<file path="src/rtl/ctrl_pkg.sv">
// Shared definitions for the sequenced ID-stage control unit.
//   - instruction class (mode) encodings
//   - data-processing opcodes and execute-stage ALU command codes
//   - block-transfer sequencer state type
//   - ctrl_t: the group of ID/EX control bits
//   - decode helpers for the single-cycle classes
package ctrl_pkg;

  // instr[27:26]
  localparam logic [1:0] MODE_DP  = 2'b00;
  localparam logic [1:0] MODE_MEM = 2'b01;
  localparam logic [1:0] MODE_BR  = 2'b10;

  // instr[24:21]
  localparam logic [3:0] OP_AND = 4'b0000;
  localparam logic [3:0] OP_EOR = 4'b0001;
  localparam logic [3:0] OP_SUB = 4'b0010;
  localparam logic [3:0] OP_ADD = 4'b0100;
  localparam logic [3:0] OP_ADC = 4'b0101;
  localparam logic [3:0] OP_SBC = 4'b0110;
  localparam logic [3:0] OP_TST = 4'b1000;
  localparam logic [3:0] OP_CMP = 4'b1010;
  localparam logic [3:0] OP_ORR = 4'b1100;
  localparam logic [3:0] OP_MOV = 4'b1101;
  localparam logic [3:0] OP_MVN = 4'b1111;

  // Execute-stage ALU commands
  localparam logic [3:0] EXE_MOV = 4'b0001;
  localparam logic [3:0] EXE_ADD = 4'b0010;
  localparam logic [3:0] EXE_ADC = 4'b0011;
  localparam logic [3:0] EXE_SUB = 4'b0100;
  localparam logic [3:0] EXE_SBC = 4'b0101;
  localparam logic [3:0] EXE_AND = 4'b0110;
  localparam logic [3:0] EXE_ORR = 4'b0111;
  localparam logic [3:0] EXE_EOR = 4'b1000;
  localparam logic [3:0] EXE_MVN = 4'b1001;

  typedef enum logic {IDLE, SEQ} seq_state_t;

  typedef struct packed {
    logic [3:0] exe_cmd;
    logic       mem_read;
    logic       mem_write;
    logic       wb_en;
    logic       b;
    logic       s;
  } ctrl_t;

  // Data-processing class. Illegal opcodes return all-zero (NOP).
  function automatic ctrl_t decode_dp(input logic [3:0] op, input logic s_bit);
    ctrl_t c;
    c       = '0;
    c.wb_en = 1'b1;
    c.s     = s_bit;
    case (op)
      OP_MOV:  c.exe_cmd = EXE_MOV;
      OP_MVN:  c.exe_cmd = EXE_MVN;
      OP_ADD:  c.exe_cmd = EXE_ADD;
      OP_ADC:  c.exe_cmd = EXE_ADC;
      OP_SUB:  c.exe_cmd = EXE_SUB;
      OP_SBC:  c.exe_cmd = EXE_SBC;
      OP_AND:  c.exe_cmd = EXE_AND;
      OP_ORR:  c.exe_cmd = EXE_ORR;
      OP_EOR:  c.exe_cmd = EXE_EOR;
      // Compare/test only set flags: force S, suppress write-back
      OP_CMP: begin
        c.exe_cmd = EXE_SUB;
        c.s       = 1'b1;
        c.wb_en   = 1'b0;
      end
      OP_TST: begin
        c.exe_cmd = EXE_AND;
        c.s       = 1'b1;
        c.wb_en   = 1'b0;
      end
      default: c = '0;
    endcase
    return c;
  endfunction

  // Single LDR/STR. Only the add-offset form is legal; l_bit selects load.
  function automatic ctrl_t decode_mem(input logic [3:0] op, input logic l_bit);
    ctrl_t c;
    c = '0;
    if (op == OP_ADD) begin
      c.exe_cmd   = EXE_ADD;
      c.mem_read  = l_bit;
      c.mem_write = !l_bit;
      c.wb_en     = l_bit;
    end
    return c;
  endfunction

endpackage

</file>
<file path="src/rtl/lsb_finder.sv">
// Lowest-set-bit locator for the block-transfer register list.
//   vec_i      : register list to scan
//   idx_o      : index of the lowest set bit (0 when vec_i is empty)
//   one_left_o : exactly one bit is set
//   any_o      : at least one bit is set
module lsb_finder #(
  parameter int unsigned NUM_REGS = 16
) (
  input  logic [NUM_REGS-1:0]         vec_i,
  output logic [$clog2(NUM_REGS)-1:0] idx_o,
  output logic                        one_left_o,
  output logic                        any_o
);

  localparam int unsigned IdxW = $clog2(NUM_REGS);

  logic [NUM_REGS-1:0] rest;

  always_comb begin
    idx_o = '0;
    // Scan downwards so the last hit is the lowest index
    for (int i = NUM_REGS - 1; i >= 0; i--) begin
      if (vec_i[i]) idx_o = i[IdxW-1:0];
    end
  end

  // Clearing the lowest set bit leaves nothing iff a single bit was set
  assign rest       = vec_i & (vec_i - 1'b1);
  assign any_o      = |vec_i;
  assign one_left_o = any_o && (rest == '0);

endmodule

</file>
<file path="src/rtl/control_unit_seq.sv">
// Registered ID-stage control decoder with an LDM/STM micro-op sequencer.
// Decodes data-processing, LDR/STR and B, and expands block transfers into
// one micro-op per listed register. All outputs are registered.
//   clk, rst              : clock, synchronous active-high reset
//   instr_valid           : ID-stage instruction present
//   mode, imm, op_code    : instr[27:26], instr[25], instr[24:21]
//   S_in                  : S bit, or L bit for memory classes
//   reg_list              : LDM/STM register list
//   freeze, flush         : pipeline hold / kill (flush wins)
//   execute_command .. s  : ID/EX control fields
//   dest_reg, addr_offset : block micro-op register and byte offset
//   valid_out             : outputs describe a live operation
//   busy                  : more micro-ops pending, IF/ID must hold
module control_unit_seq
  import ctrl_pkg::*;
#(
  parameter int unsigned NUM_REGS  = 16,
  parameter int unsigned EXE_CMD_W = 4,
  parameter int unsigned OFS_W     = $clog2(NUM_REGS) + 2
) (
  input  logic                        clk,
  input  logic                        rst,
  input  logic                        instr_valid,
  input  logic [1:0]                  mode,
  input  logic                        imm,
  input  logic [3:0]                  op_code,
  input  logic                        S_in,
  input  logic [NUM_REGS-1:0]         reg_list,
  input  logic                        freeze,
  input  logic                        flush,
  output logic [EXE_CMD_W-1:0]        execute_command,
  output logic                        mem_read,
  output logic                        mem_write,
  output logic                        wb_en,
  output logic                        b,
  output logic                        s,
  output logic [$clog2(NUM_REGS)-1:0] dest_reg,
  output logic [OFS_W-1:0]            addr_offset,
  output logic                        valid_out,
  output logic                        busy
);

  localparam int unsigned IdxW = $clog2(NUM_REGS);

  seq_state_t          state_q, state_d;
  logic [NUM_REGS-1:0] rem_q, rem_d;
  logic [IdxW-1:0]     k_q, k_d;
  logic                l_q, l_d;
  ctrl_t               ctrl_q, ctrl_d;
  logic [IdxW-1:0]     dest_q, dest_d;
  logic [OFS_W-1:0]    ofs_q, ofs_d;
  logic                valid_q, valid_d;
  logic                busy_q, busy_d;

  // One finder serves both the incoming list (IDLE) and the remaining list (SEQ)
  logic [NUM_REGS-1:0] fnd_vec;
  logic [NUM_REGS-1:0] fnd_rest;
  logic [IdxW-1:0]     fnd_idx;
  logic                fnd_one_left;
  logic                fnd_any;

  assign fnd_vec  = (state_q == SEQ) ? rem_q : reg_list;
  assign fnd_rest = fnd_vec & (fnd_vec - 1'b1);

  lsb_finder #(
    .NUM_REGS (NUM_REGS)
  ) u_lsb_finder (
    .vec_i      (fnd_vec),
    .idx_o      (fnd_idx),
    .one_left_o (fnd_one_left),
    .any_o      (fnd_any)
  );

  logic            accept;
  logic            emit;
  logic [IdxW-1:0] emit_k;
  logic            emit_l;

  assign accept = (state_q == IDLE) && instr_valid && !busy_q;

  always_comb begin
    state_d = state_q;
    rem_d   = rem_q;
    k_d     = k_q;
    l_d     = l_q;
    ctrl_d  = ctrl_q;
    dest_d  = dest_q;
    ofs_d   = ofs_q;
    valid_d = valid_q;
    busy_d  = busy_q;
    emit    = 1'b0;
    emit_k  = k_q;
    emit_l  = l_q;

    if (flush) begin
      state_d = IDLE;
      rem_d   = '0;
      k_d     = '0;
      l_d     = 1'b0;
      ctrl_d  = '0;
      dest_d  = '0;
      ofs_d   = '0;
      valid_d = 1'b0;
      busy_d  = 1'b0;
    end else if (!freeze) begin
      ctrl_d  = '0;
      dest_d  = '0;
      ofs_d   = '0;
      valid_d = 1'b0;
      busy_d  = 1'b0;

      unique case (state_q)
        IDLE: begin
          if (accept) begin
            case (mode)
              MODE_DP:  ctrl_d = decode_dp(op_code, S_in);
              MODE_MEM: ctrl_d = decode_mem(op_code, S_in);
              MODE_BR: begin
                if (imm) begin
                  ctrl_d.b = 1'b1;
                end else if (fnd_any) begin
                  // First micro-op issues on the accepting edge so block
                  // transfers see the same one-cycle latency as everything else
                  emit   = 1'b1;
                  emit_k = '0;
                  emit_l = S_in;
                end
              end
              default: ctrl_d = '0;
            endcase
            // Every legal single-cycle decode sets at least one control bit
            valid_d = |ctrl_d;
          end
        end
        SEQ: begin
          emit = fnd_any;
          if (!fnd_any) state_d = IDLE;
        end
      endcase

      if (emit) begin
        ctrl_d.exe_cmd   = EXE_ADD;
        ctrl_d.mem_read  = emit_l;
        ctrl_d.mem_write = !emit_l;
        ctrl_d.wb_en     = emit_l;
        dest_d           = fnd_idx;
        ofs_d            = '0;
        ofs_d[IdxW+1:0]  = {emit_k, 2'b00};
        valid_d          = 1'b1;
        busy_d           = !fnd_one_left;
        // rem holds only the registers not yet emitted
        rem_d            = fnd_rest;
        k_d              = emit_k + 1'b1;
        l_d              = emit_l;
        state_d          = fnd_one_left ? IDLE : SEQ;
      end
    end
  end

  always_ff @(posedge clk) begin
    if (rst) begin
      state_q <= IDLE;
      rem_q   <= '0;
      k_q     <= '0;
      l_q     <= 1'b0;
      ctrl_q  <= '0;
      dest_q  <= '0;
      ofs_q   <= '0;
      valid_q <= 1'b0;
      busy_q  <= 1'b0;
    end else begin
      state_q <= state_d;
      rem_q   <= rem_d;
      k_q     <= k_d;
      l_q     <= l_d;
      ctrl_q  <= ctrl_d;
      dest_q  <= dest_d;
      ofs_q   <= ofs_d;
      valid_q <= valid_d;
      busy_q  <= busy_d;
    end
  end

  // Upper command bits are always zero
  always_comb begin
    execute_command      = '0;
    execute_command[3:0] = ctrl_q.exe_cmd;
  end

  assign mem_read    = ctrl_q.mem_read;
  assign mem_write   = ctrl_q.mem_write;
  assign wb_en       = ctrl_q.wb_en;
  assign b           = ctrl_q.b;
  assign s           = ctrl_q.s;
  assign dest_reg    = dest_q;
  assign addr_offset = ofs_q;
  assign valid_out   = valid_q;
  assign busy        = busy_q;

endmodule

</file>
<file path="config.mk">
export PLATFORM = ihp-sg13g2
export DESIGN_NAME = control_unit_seq
export DESIGN_NICKNAME = d
export VERILOG_FILES = /design/src/rtl/ctrl_pkg.sv /design/src/rtl/lsb_finder.sv /design/src/rtl/control_unit_seq.sv
export SDC_FILE = /design/constraint.sdc
export NUM_CORES = 1
export LEC_CHECK = 0
export BUFFER_PORTS_ARGS = -buffer_cell sg13g2_buf_2
export CORE_UTILIZATION = 50
export CTS_CLUSTER_SIZE = 4
export DETAILED_ROUTE_END_ITERATION = 7
export PLACE_DENSITY = 0.75
export SETUP_SLACK_MARGIN = 0.05
export SLEW_MARGIN = 0
export SYNTH_ARGS = -nofsm -noshare
export SYNTH_HDL_FRONTEND = slang
export SYNTH_SLANG_ARGS = --single-unit
</file>
<file path="constraint.sdc">
create_clock -name clk -period 1.4 [get_ports clk]
set_input_delay 0.07 -clock clk [delete_from_list [all_inputs] [get_ports clk]]
set_output_delay 0.07 -clock clk [all_outputs]
set_load 0.01 [all_outputs]
</file>
==> flow_summary.ini, run 1 <==
[run_status]
outcome = finished, violations left
violations = setup timing

[sta]
max_slew_margin_pct = 86.0
final.min_clock_period_ns = 1.47
holdWs_ns = 0.0322
setup_ws_ns = -0.0659
final.setup.tns_ns = -0.540
drv_slew = 0
setup_viol = 21
grt_setup_unrepaired = yes
timing_hold_violations_final = 0
worst_pin_slew_ns = 0.352
fmax_mhz = 682
fin_skew_ns = 0.0128
min_period_over_period_pct = 105
drv_fanout = 0

[logic_synthesis]
ys_types = 33
synth_comb_area_leader = simple AND/OR/NAND/NOR gates
yosys-top-cells-count = o21ai_1, nor2_1, dfrbpq_1, a21oi_1, nand2_1
synth-seq-area-share_pct = 38.1
synth-compound-area-share_pct = 24.9
syn_avg_cell_area_um2 = 13.5
synth_area_um2 = 5010
synth_top_area_share_pct = 38.1
synth.area.mux_share_pct = 1.81
synthFlopType = dfrbpq_1
synth-xor-area-share_pct = 0.290
ys_warn_count = 1
yosysTopAreaCell = dfrbpq_1
netlist_instances = 372
synth-simple-area-share_pct = 27.9
yosysMostFrequentCell = o21ai_1
yosys_register_bits = 39
ys_top_cells_by_area = dfrbpq_1, o21ai_1, a21oi_1

[worst_setup_path]
crit_path_start_kind = flip-flop
end_kind = flip-flop
rr_worst_depth = 10
critPathLaunch = busy$_SDFFE_PP0N_
critPathArrivalTime_ns = 1.56
worstPathRequired_ns = 1.49
critPathMaxFanout = 7
r2r_start = busy$_SDFFE_PP0N_
crit_type = reg -> reg

[floorplanning]
fp.dieArea_um2 = 18300
fp.dieH_um = 135
initial_core_util_pct = 51.3
core_area_um2 = 9770
io-pin-count = 50
die_w_um = 135
num_rows = 26
num_tap_cells = 0

[worst_hold_path]
hold_class = in -> reg
hp-start = reg_list[11]
hold_depth = 3

[clock_tree]
cts_max_level = 3
clk_pin_slew_ns = 0.05
cts.sinks = 39
cts_tree = built
root_buffer = buf_4
cts.hold.buffers_added = 0
clk-insertion-delay-late_ns = 0.23
cts_made_buffers = 9
clock_path_buffers = 2

[power_and_ir_drop]
power_w = 0.00233
p_leak_nw = 227
power_density_nw_per_um2 = 358
vdd_drop_max_mv = 4.39

[detailed_routing]
antenna_left = 0
drc = 0
wl_per_cell_um = 21.7
route.vias.total = 3253
vias_per_cell = 5.99
dr.pass1.iters = 4
routed_wl_um = 11800
drt-initial-drc-count = 322

[global_route]
grt_max_degree = 9
grt_pass1_wl_um = 18600
grt_use_total_pct = 8.91
antenna_found_initial = 0
grt_pass1_vias = 3128
globalRouteOverflowTotal = 0

[placed_design]
dp_hpwl_um = 9090
detailedPlace.worstSlack_ns = -0.0680
io_buffers = 47
gp_congestion = 0.496
place_inst = 511

[final_layout]
largest_reg_flops = 15
drive_gt1_share_pct = 18.8
diodes = 0
final_cells = 543
area_growth_syn_to_layout_pct = 30.1
fill_cells = 550
largest_register = rem_q
num-nets-final = 567

[job]
cap_viol_max_count = 0
final timing paths:
path / end / slack, ns
worst max-delay path: rem_q[15]$_SDFFE_PP0P_ / -0.07
worst min-delay path: rem_q[11]$_SDFFE_PP0P_ / 0.03
worst max register to register: rem_q[15]$_SDFFE_PP0P_ / -0.07
worst min register to register: s$_SDFFE_PP0N_ / 0.30
cell usage in the layout, fill, tap and decap left out, drive strengths merged:
master  count
a22oi      15
nand4       4
dfrbpq     39
o21ai      57
nand2      38
a21o        9
nor2       40
nor2b      15
a221oi      6
a21oi      39
mux2        5
or2         4
buf       153
or4         1
nor3       17
nor4        6
nand3b      2
tielo       2
inv        18
and2        8
xnor2       1
or3         1
and4        2
tiehi      39
nand3      22
power by group:
part           total [W]  switching [W]  internal (W)
clock           0.000566       0.000280      0.000286
sequential       0.00152     0.00000334       0.00151
combinational   0.000249       0.000151     0.0000979
total            0.00233       0.000434       0.00190
final cells by class:
| cell class | instances | area (um2) | area share [%] |
|---|---|---|---|
| repair buffers | 138 | 1230 | 18.9 |
| inverters | 17 | 92.5 | 1.42 |
| flip-flops and latches | 39 | 1910 | 29.3 |
| clock buffers | 15 | 174 | 2.67 |
| tie cells | 41 | 298 | 4.57 |
| multi-input cells | 292 | 2800 | 43.0 |
| clock inverters | 1 | 5.44 | 0.0835 |
worst max-delay path, cell delays in order (launching register included):
cell	delay [ns]
dfrbpq_2	0.23
buf_2	0.11
nor3_1	0.12
a21o_1	0.11
and4_2	0.21
buf_1	0.09
a21oi_2	0.08
o21ai_1	0.08
buf_2	0.16
nand3_1	0.10
o21ai_1	0.06
routing by layer:
metal	track usage, %	up-vias	wire length (um)
Metal5	0	-	0
Metal4	0.234	0	713
Metal3	14.0	140	5160
Metal2	22.4	1460	5900
Metal1	-	1653	-
stage by stage:
step	cell area [um2]	util, %
6_report	6520	66.7
5_1_grt	6520	66.7
4_1_cts	6460	66.2
3_5_place_dp	6060	62.1
3_3_place_gp	6060	62.1
2_1_floorplan	5310	-
kinds of logic (layout without fill, tap and decap cells):
| logic type | Yosys count | count (layout) |
|---|---|---|
| XOR/XNOR | 1 | 1 |
| AO/OA/AOI/OAI | 126 | 126 |
| buffers and inverters | 39 | 171 |
| flip-flops | 39 | 39 |
| AND/OR/NAND/NOR | 160 | 160 |
| multiplexers | 5 | 5 |
| other | 2 | 41 |
what timing repair did:
action	CTS	global route
pin swaps	18	15
gates resized for setup	19	13
setup buffers	14	5
setup endpoints to repair	26	35
gates cloned	0	0
No activity file was read; power rests on OpenSTA's default activity.
==> run 2: changes to the inputs <==
SETUP_SLACK_MARGIN = default   (was 0.05)
==> run 2 against run 1 <==
Effect of this change: the flow still finishes with violations (setup timing); clock power shrank 0.9%; final cell count grew 0.92%; global-route usage grew 0.28 points; combinational power is essentially flat; clock skew shrank 0.0025 ns; first-iteration DRC count shrank 11%; critical path depth is the same; utilization grew 1.4 points; critical path type unchanged; highest routed layer unchanged.
==> flow_summary.ini, run 2 (synthesis gave the netlist of run 1 again) <==
[detailed_routing]
routed_wl_um = 11900
antenna_left = 0
dr.pass1.iters = 5
drc = 0
route.vias.total = 3205
wl_per_cell_um = 21.7
drt-initial-drc-count = 287
vias_per_cell = 5.85

[clock_tree]
cts.sinks = 39
clk_pin_slew_ns = 0.05
cts_max_level = 3
clock_path_buffers = 2
root_buffer = buf_4
clk-insertion-delay-late_ns = 0.23
cts_tree = built
cts_made_buffers = 9

[worst_setup_path]
crit_path_start_kind = flip-flop
worstPathCellList = buf_8, buf_2, or3_1, o21ai_1, buf_1, a21oi_1, o21ai_1, nand4_1, nor4_2, a21oi_2
end_kind = flip-flop
cp_slowest_stage_delay_ns = 0.22
rr_worst_depth = 10
crit_path_top_delay_cell = dfrbpq_2
worstPathRequired_ns = 1.50
critPathMaxFanout = 8
crit_type = reg -> reg
critPathArrivalTime_ns = 1.59
cpMostUsedCell = o21ai_1

[floorplanning]
initial_core_util_pct = 51.3
fp.dieArea_um2 = 18300
num_rows = 26
io-pin-count = 50
die_w_um = 135
core_area_um2 = 9770
fp.dieH_um = 135
num_tap_cells = 0

[power_and_ir_drop]
p_leak_nw = 225
internal-power_w = 0.00189
combinationalPowerShare_pct = 10.7
power_density_nw_per_um2 = 350
power_frac_clock_pct = 24.1
vdd_drop_max_mv = 4.56
power_switching_w = 0.000431
seq_power_share_pct = 65.2
p_sw_share_pct = 18.5

[sta]
drv_slew = 0
worst_pin_slew_ns = 0.460
setup_viol = 26
grt_setup_unrepaired = yes
min_period_over_period_pct = 106
final.setup.tns_ns = -0.985
timing_hold_violations_final = 0
setup_ws_ns = -0.0899
fin_skew_ns = 0.0102
drv_fanout = 0
max_slew_margin_pct = 81.7
fmax_mhz = 671
final.min_clock_period_ns = 1.49

[placed_design]
gp_congestion = 0.531
dp_hpwl_um = 9270
placed_area_um2 = 6130
io_buffers = 47

[run_status]
violations = setup timing
outcome = finished, violations left

[final_layout]
largest_register = rem_q
area_growth_syn_to_layout_pct = 32.7
design_area_um2 = 6650
diodes = 0
largest_reg_flops = 15
final_common_cell = buf_1
drive_gt1_share_pct = 21.5
num-nets-final = 572
final_cell_mix = buf_1, buf_2, o21ai_1, tiehi

[worst_hold_path]
hold_depth = 3
hold_class = in -> reg

[job]
cap_viol_max_count = 0

[global_route]
grt_use_total_pct = 9.19
grt_max_degree = 9
grt_pass1_vias = 3213
globalRouteOverflowTotal = 0
grt_pass1_wl_um = 19000
antenna_found_initial = 0
[run 2: cell count changes in the layout (fill, tap and decap cells not counted), moves of 2 or more]
cell	change
a21oi_1	-6
a21oi_2	+6
buf_2	+2
nand2_1	-4
nand2_2	+4
nor3_1	-2
nor3_2	+2
[run 2: stage by stage]
stage | setup slack (ns) | utilization [%] | hold slack [ns] | cells | power [W]
final | -0.0899 | 68.1 | 0.0164 | 548 | 0.00233
after global routing | -0.170 | 68.1 | 0.0152 | 548 | 0.00242
after CTS | -0.0637 | 66.7 | 0.00338 | 540 | 0.00233
after detailed placement | -0.172 | 62.8 | 0.259 | 516 | 0.00176
after global placement | -0.139 | 62.8 | 0.264 | 516 | 0.00176
after floorplan | -0.0344 | - | 0.175 | 411 | 0.00166
[run 2: area by class of cell]
type	instances	area [um2]
Clock buffer	15	174
Clock inverter	1	5.44
Fill cell	527	3120
Inverter	17	92.5
Multi-Input combinational cell	292	2870
Sequential cell	39	1910
Tie cell	41	298
Timing Repair Buffer	143	1300
[run 2: routing by layer]
layer	up-vias	share of wire, %	global-route usage [%]	wire length [um]
Metal5	-	0	0	0
Metal4	0	5.7	0.441	679
Metal3	127	43	14.0	5070
Metal2	1422	52	23.5	6130
Metal1	1656	-	-	-
[run 2: final timing paths]
kind | start | slack [ns] | end
min reg2reg | execute_command[3]$_SDFFE_PP0N_ | 0.30 | execute_command[3]$_SDFFE_PP0N_
min | reg_list[14] | 0.02 | rem_q[14]$_SDFFE_PP0P_
max | busy$_SDFFE_PP0N_ | -0.09 | busy$_SDFFE_PP0N_
max reg2reg | busy$_SDFFE_PP0N_ | -0.09 | busy$_SDFFE_PP0N_
[run 2: critical path, delay by kind of cell (launching register included)]
kind / cells / cell delay (ns)
and+or+nand+nor: 3 / 0.52
buffers and inverters: 3 / 0.29
AOI/OAI and AO/OA: 4 / 0.34
DFF: 1 / 0.22
[run 2: power by group through the flow]
| stage | sequential, W | clock, W | combinational [W] |
|---|---|---|---|
| finish | 0.00152 | 0.000561 | 0.000249 |
| global route | 0.00151 | 0.000635 | 0.000275 |
| floorplan | 0.00154 | 0 | 0.000128 |
| CTS | 0.00151 | 0.000582 | 0.000237 |
| global placement | 0.00154 | 0 | 0.000223 |
| detailed placement | 0.00154 | 0 | 0.000227 |
[run 2: repair_timing]
| item | CTS | global route |
|---|---|---|
| resized for setup | 29 | 17 |
| hold buffers | 0 | 0 |
| setup buffers | 8 | 9 |
| pin swaps | 24 | 21 |
| endpoints found under the setup margin | 32 | 34 |
| gates cloned | 0 | 0 |
==> run 3: changes to the inputs <==
MAX_ROUTING_LAYER = Metal4   (was default)
==> run 3 against run 2 <==
Effect of this change: the flow still finishes with violations (setup timing); combinational power about the same; first-iteration DRC count rose by 4.9%; via count shrank 1.0%; critical path depth unchanged; routed wire length is 0.18% lower; clock power hardly changed; register-to-register slack hardly changed; sequential power about the same; sequential share of layout area unchanged; design area is the same; non-clock buffer count stayed put; worst hold slack improved by 0.00080 ns; largest power group unchanged.
==> flow_summary.ini, run 3 (synthesis gave the netlist of run 1 again) <==
[final_layout]
diodes = 0
largest_register = rem_q
num-nets-final = 572
final_cell_mix = buf_1, buf_2, o21ai_1, tiehi
final_cells = 548
drive_gt1_share_pct = 21.5
area_growth_syn_to_layout_pct = 32.7
design_area_um2 = 6650
final_common_cell = buf_1
largest_reg_flops = 15

[worst_setup_path]
end_kind = flip-flop
critPathArrivalTime_ns = 1.59
crit_path_start_kind = flip-flop
worstPathRequired_ns = 1.51
crit_type = reg -> reg
critPathMaxFanout = 7

[sta]
holdWs_ns = 0.0172
drv_fanout = 0
drv_slew = 0
grt_setup_unrepaired = yes
max_slew_margin_pct = 82.6
min_period_over_period_pct = 106
setup_ws_ns = -0.0851
final.min_clock_period_ns = 1.49
worst_pin_slew_ns = 0.437
setup_viol = 26
fmax_mhz = 673
timing_hold_violations_final = 0
fin_skew_ns = 0.0106

[floorplanning]
initial_core_util_pct = 51.3
fp.dieH_um = 135
fp.dieArea_um2 = 18300
num_tap_cells = 0
io-pin-count = 50
die_w_um = 135
core_area_um2 = 9770
num_rows = 26

[detailed_routing]
vias_per_cell = 5.79
routed_wl_um = 11900
route.vias.total = 3172
drt-initial-drc-count = 301
drc = 0
wl_per_cell_um = 21.6
dr.pass1.iters = 4
antenna_left = 0

[global_route]
gr-usage-metal2_pct = 23.7
grt_use_total_pct = 12.8
antenna_found_initial = 0
grt_pass1_wl_um = 19000
grt.metal4_usage_pct = 0.363
globalRouteOverflowTotal = 0
grt.busiest_layer = Metal2
grt_max_degree = 9
grt_pass1_vias = 3231
gr-usage-metal3_pct = 13.9

[placed_design]
placed_area_um2 = 6130
detailedPlace.worstSlack_ns = -0.172
place_inst = 516
dp_hpwl_um = 9270
gp_congestion = 0.658
io_buffers = 47

[power_and_ir_drop]
vdd_drop_max_mv = 4.59
p_leak_nw = 225
power_density_nw_per_um2 = 350
power_w = 0.00232

[run_status]
outcome = finished, violations left
violations = setup timing

[clock_tree]
clock_path_buffers = 2
cts.sinks = 39
cts_tree = built
cts_max_level = 3
clk-insertion-delay-late_ns = 0.23
clk_pin_slew_ns = 0.05
cts.hold.buffers_added = 0
cts_made_buffers = 9
root_buffer = buf_4

[worst_hold_path]
hold_class = in -> reg

[job]
cap_viol_max_count = 0
-- run 3: cell counts in the layout (fill, tap and decap cells not counted) --
No cell type changed its count.
-- run 3: critical path, stage by stage, from the launching register on --
cell	delay [ns]
dfrbpq_2	0.23
buf_1	0.10
buf_8	0.08
nor3_1	0.04
a21o_1	0.12
and4_2	0.11
a221oi_1	0.21
buf_2	0.17
buf_2	0.10
mux2_1	0.16
nor2_2	0.04
-- run 3: report_power, final --
| group | internal [W] | total [W] | switching (W) |
|---|---|---|---|
| Combinational | 0.0000962 | 0.000248 | 0.000152 |
| Sequential | 0.00151 | 0.00152 | 0.00000314 |
| Clock | 0.000286 | 0.000561 | 0.000275 |
| Total | 0.00189 | 0.00232 | 0.000430 |
-- run 3: layout make-up --
class,instances,area [um2]
fill,527,3120
clock buffer,15,174
sequential,39,1910
inverter,17,92.5
timing repair buffer,143,1300
multi-input combinational,292,2870
clock inverter,1,5.44
tie,41,298
-- run 3: worst paths after layout --
kind / depth (start not counted) / slack [ns] / startpoint / to
max: 10 / -0.09 / busy$_SDFFE_PP0N_ / rem_q[5]$_SDFFE_PP0P_
min: 3 / 0.02 / reg_list[14] / rem_q[14]$_SDFFE_PP0P_
max reg2reg: 10 / -0.09 / busy$_SDFFE_PP0N_ / rem_q[5]$_SDFFE_PP0P_
min reg2reg: 2 / 0.30 / execute_command[3]$_SDFFE_PP0N_ / execute_command[3]$_SDFFE_PP0N_
-- run 3: layer usage --
layer	routed length, um	part of all wire [%]
Metal3	5040	43
Metal4	759	6.4
Metal5	0	0
Metal2	6050	51
-- run 3: repair_timing --
| item | 4_1_cts | 5_1_grt |
|---|---|---|
| setup buffers | 8 | 9 |
| pin swaps | 24 | 19 |
| resized for setup | 29 | 17 |
| setup endpoints to repair | 32 | 34 |
-- run 3: metrics by stage --
stage / TNS (ns) / utilization (%)
3_3_place_gp: -0.443 / 62.8
6_report: -0.867 / 68.1
2_1_floorplan: -0.330 / -
4_1_cts: -0.363 / 66.7
5_1_grt: -3.18 / 68.1
3_5_place_dp: -1.39 / 62.8
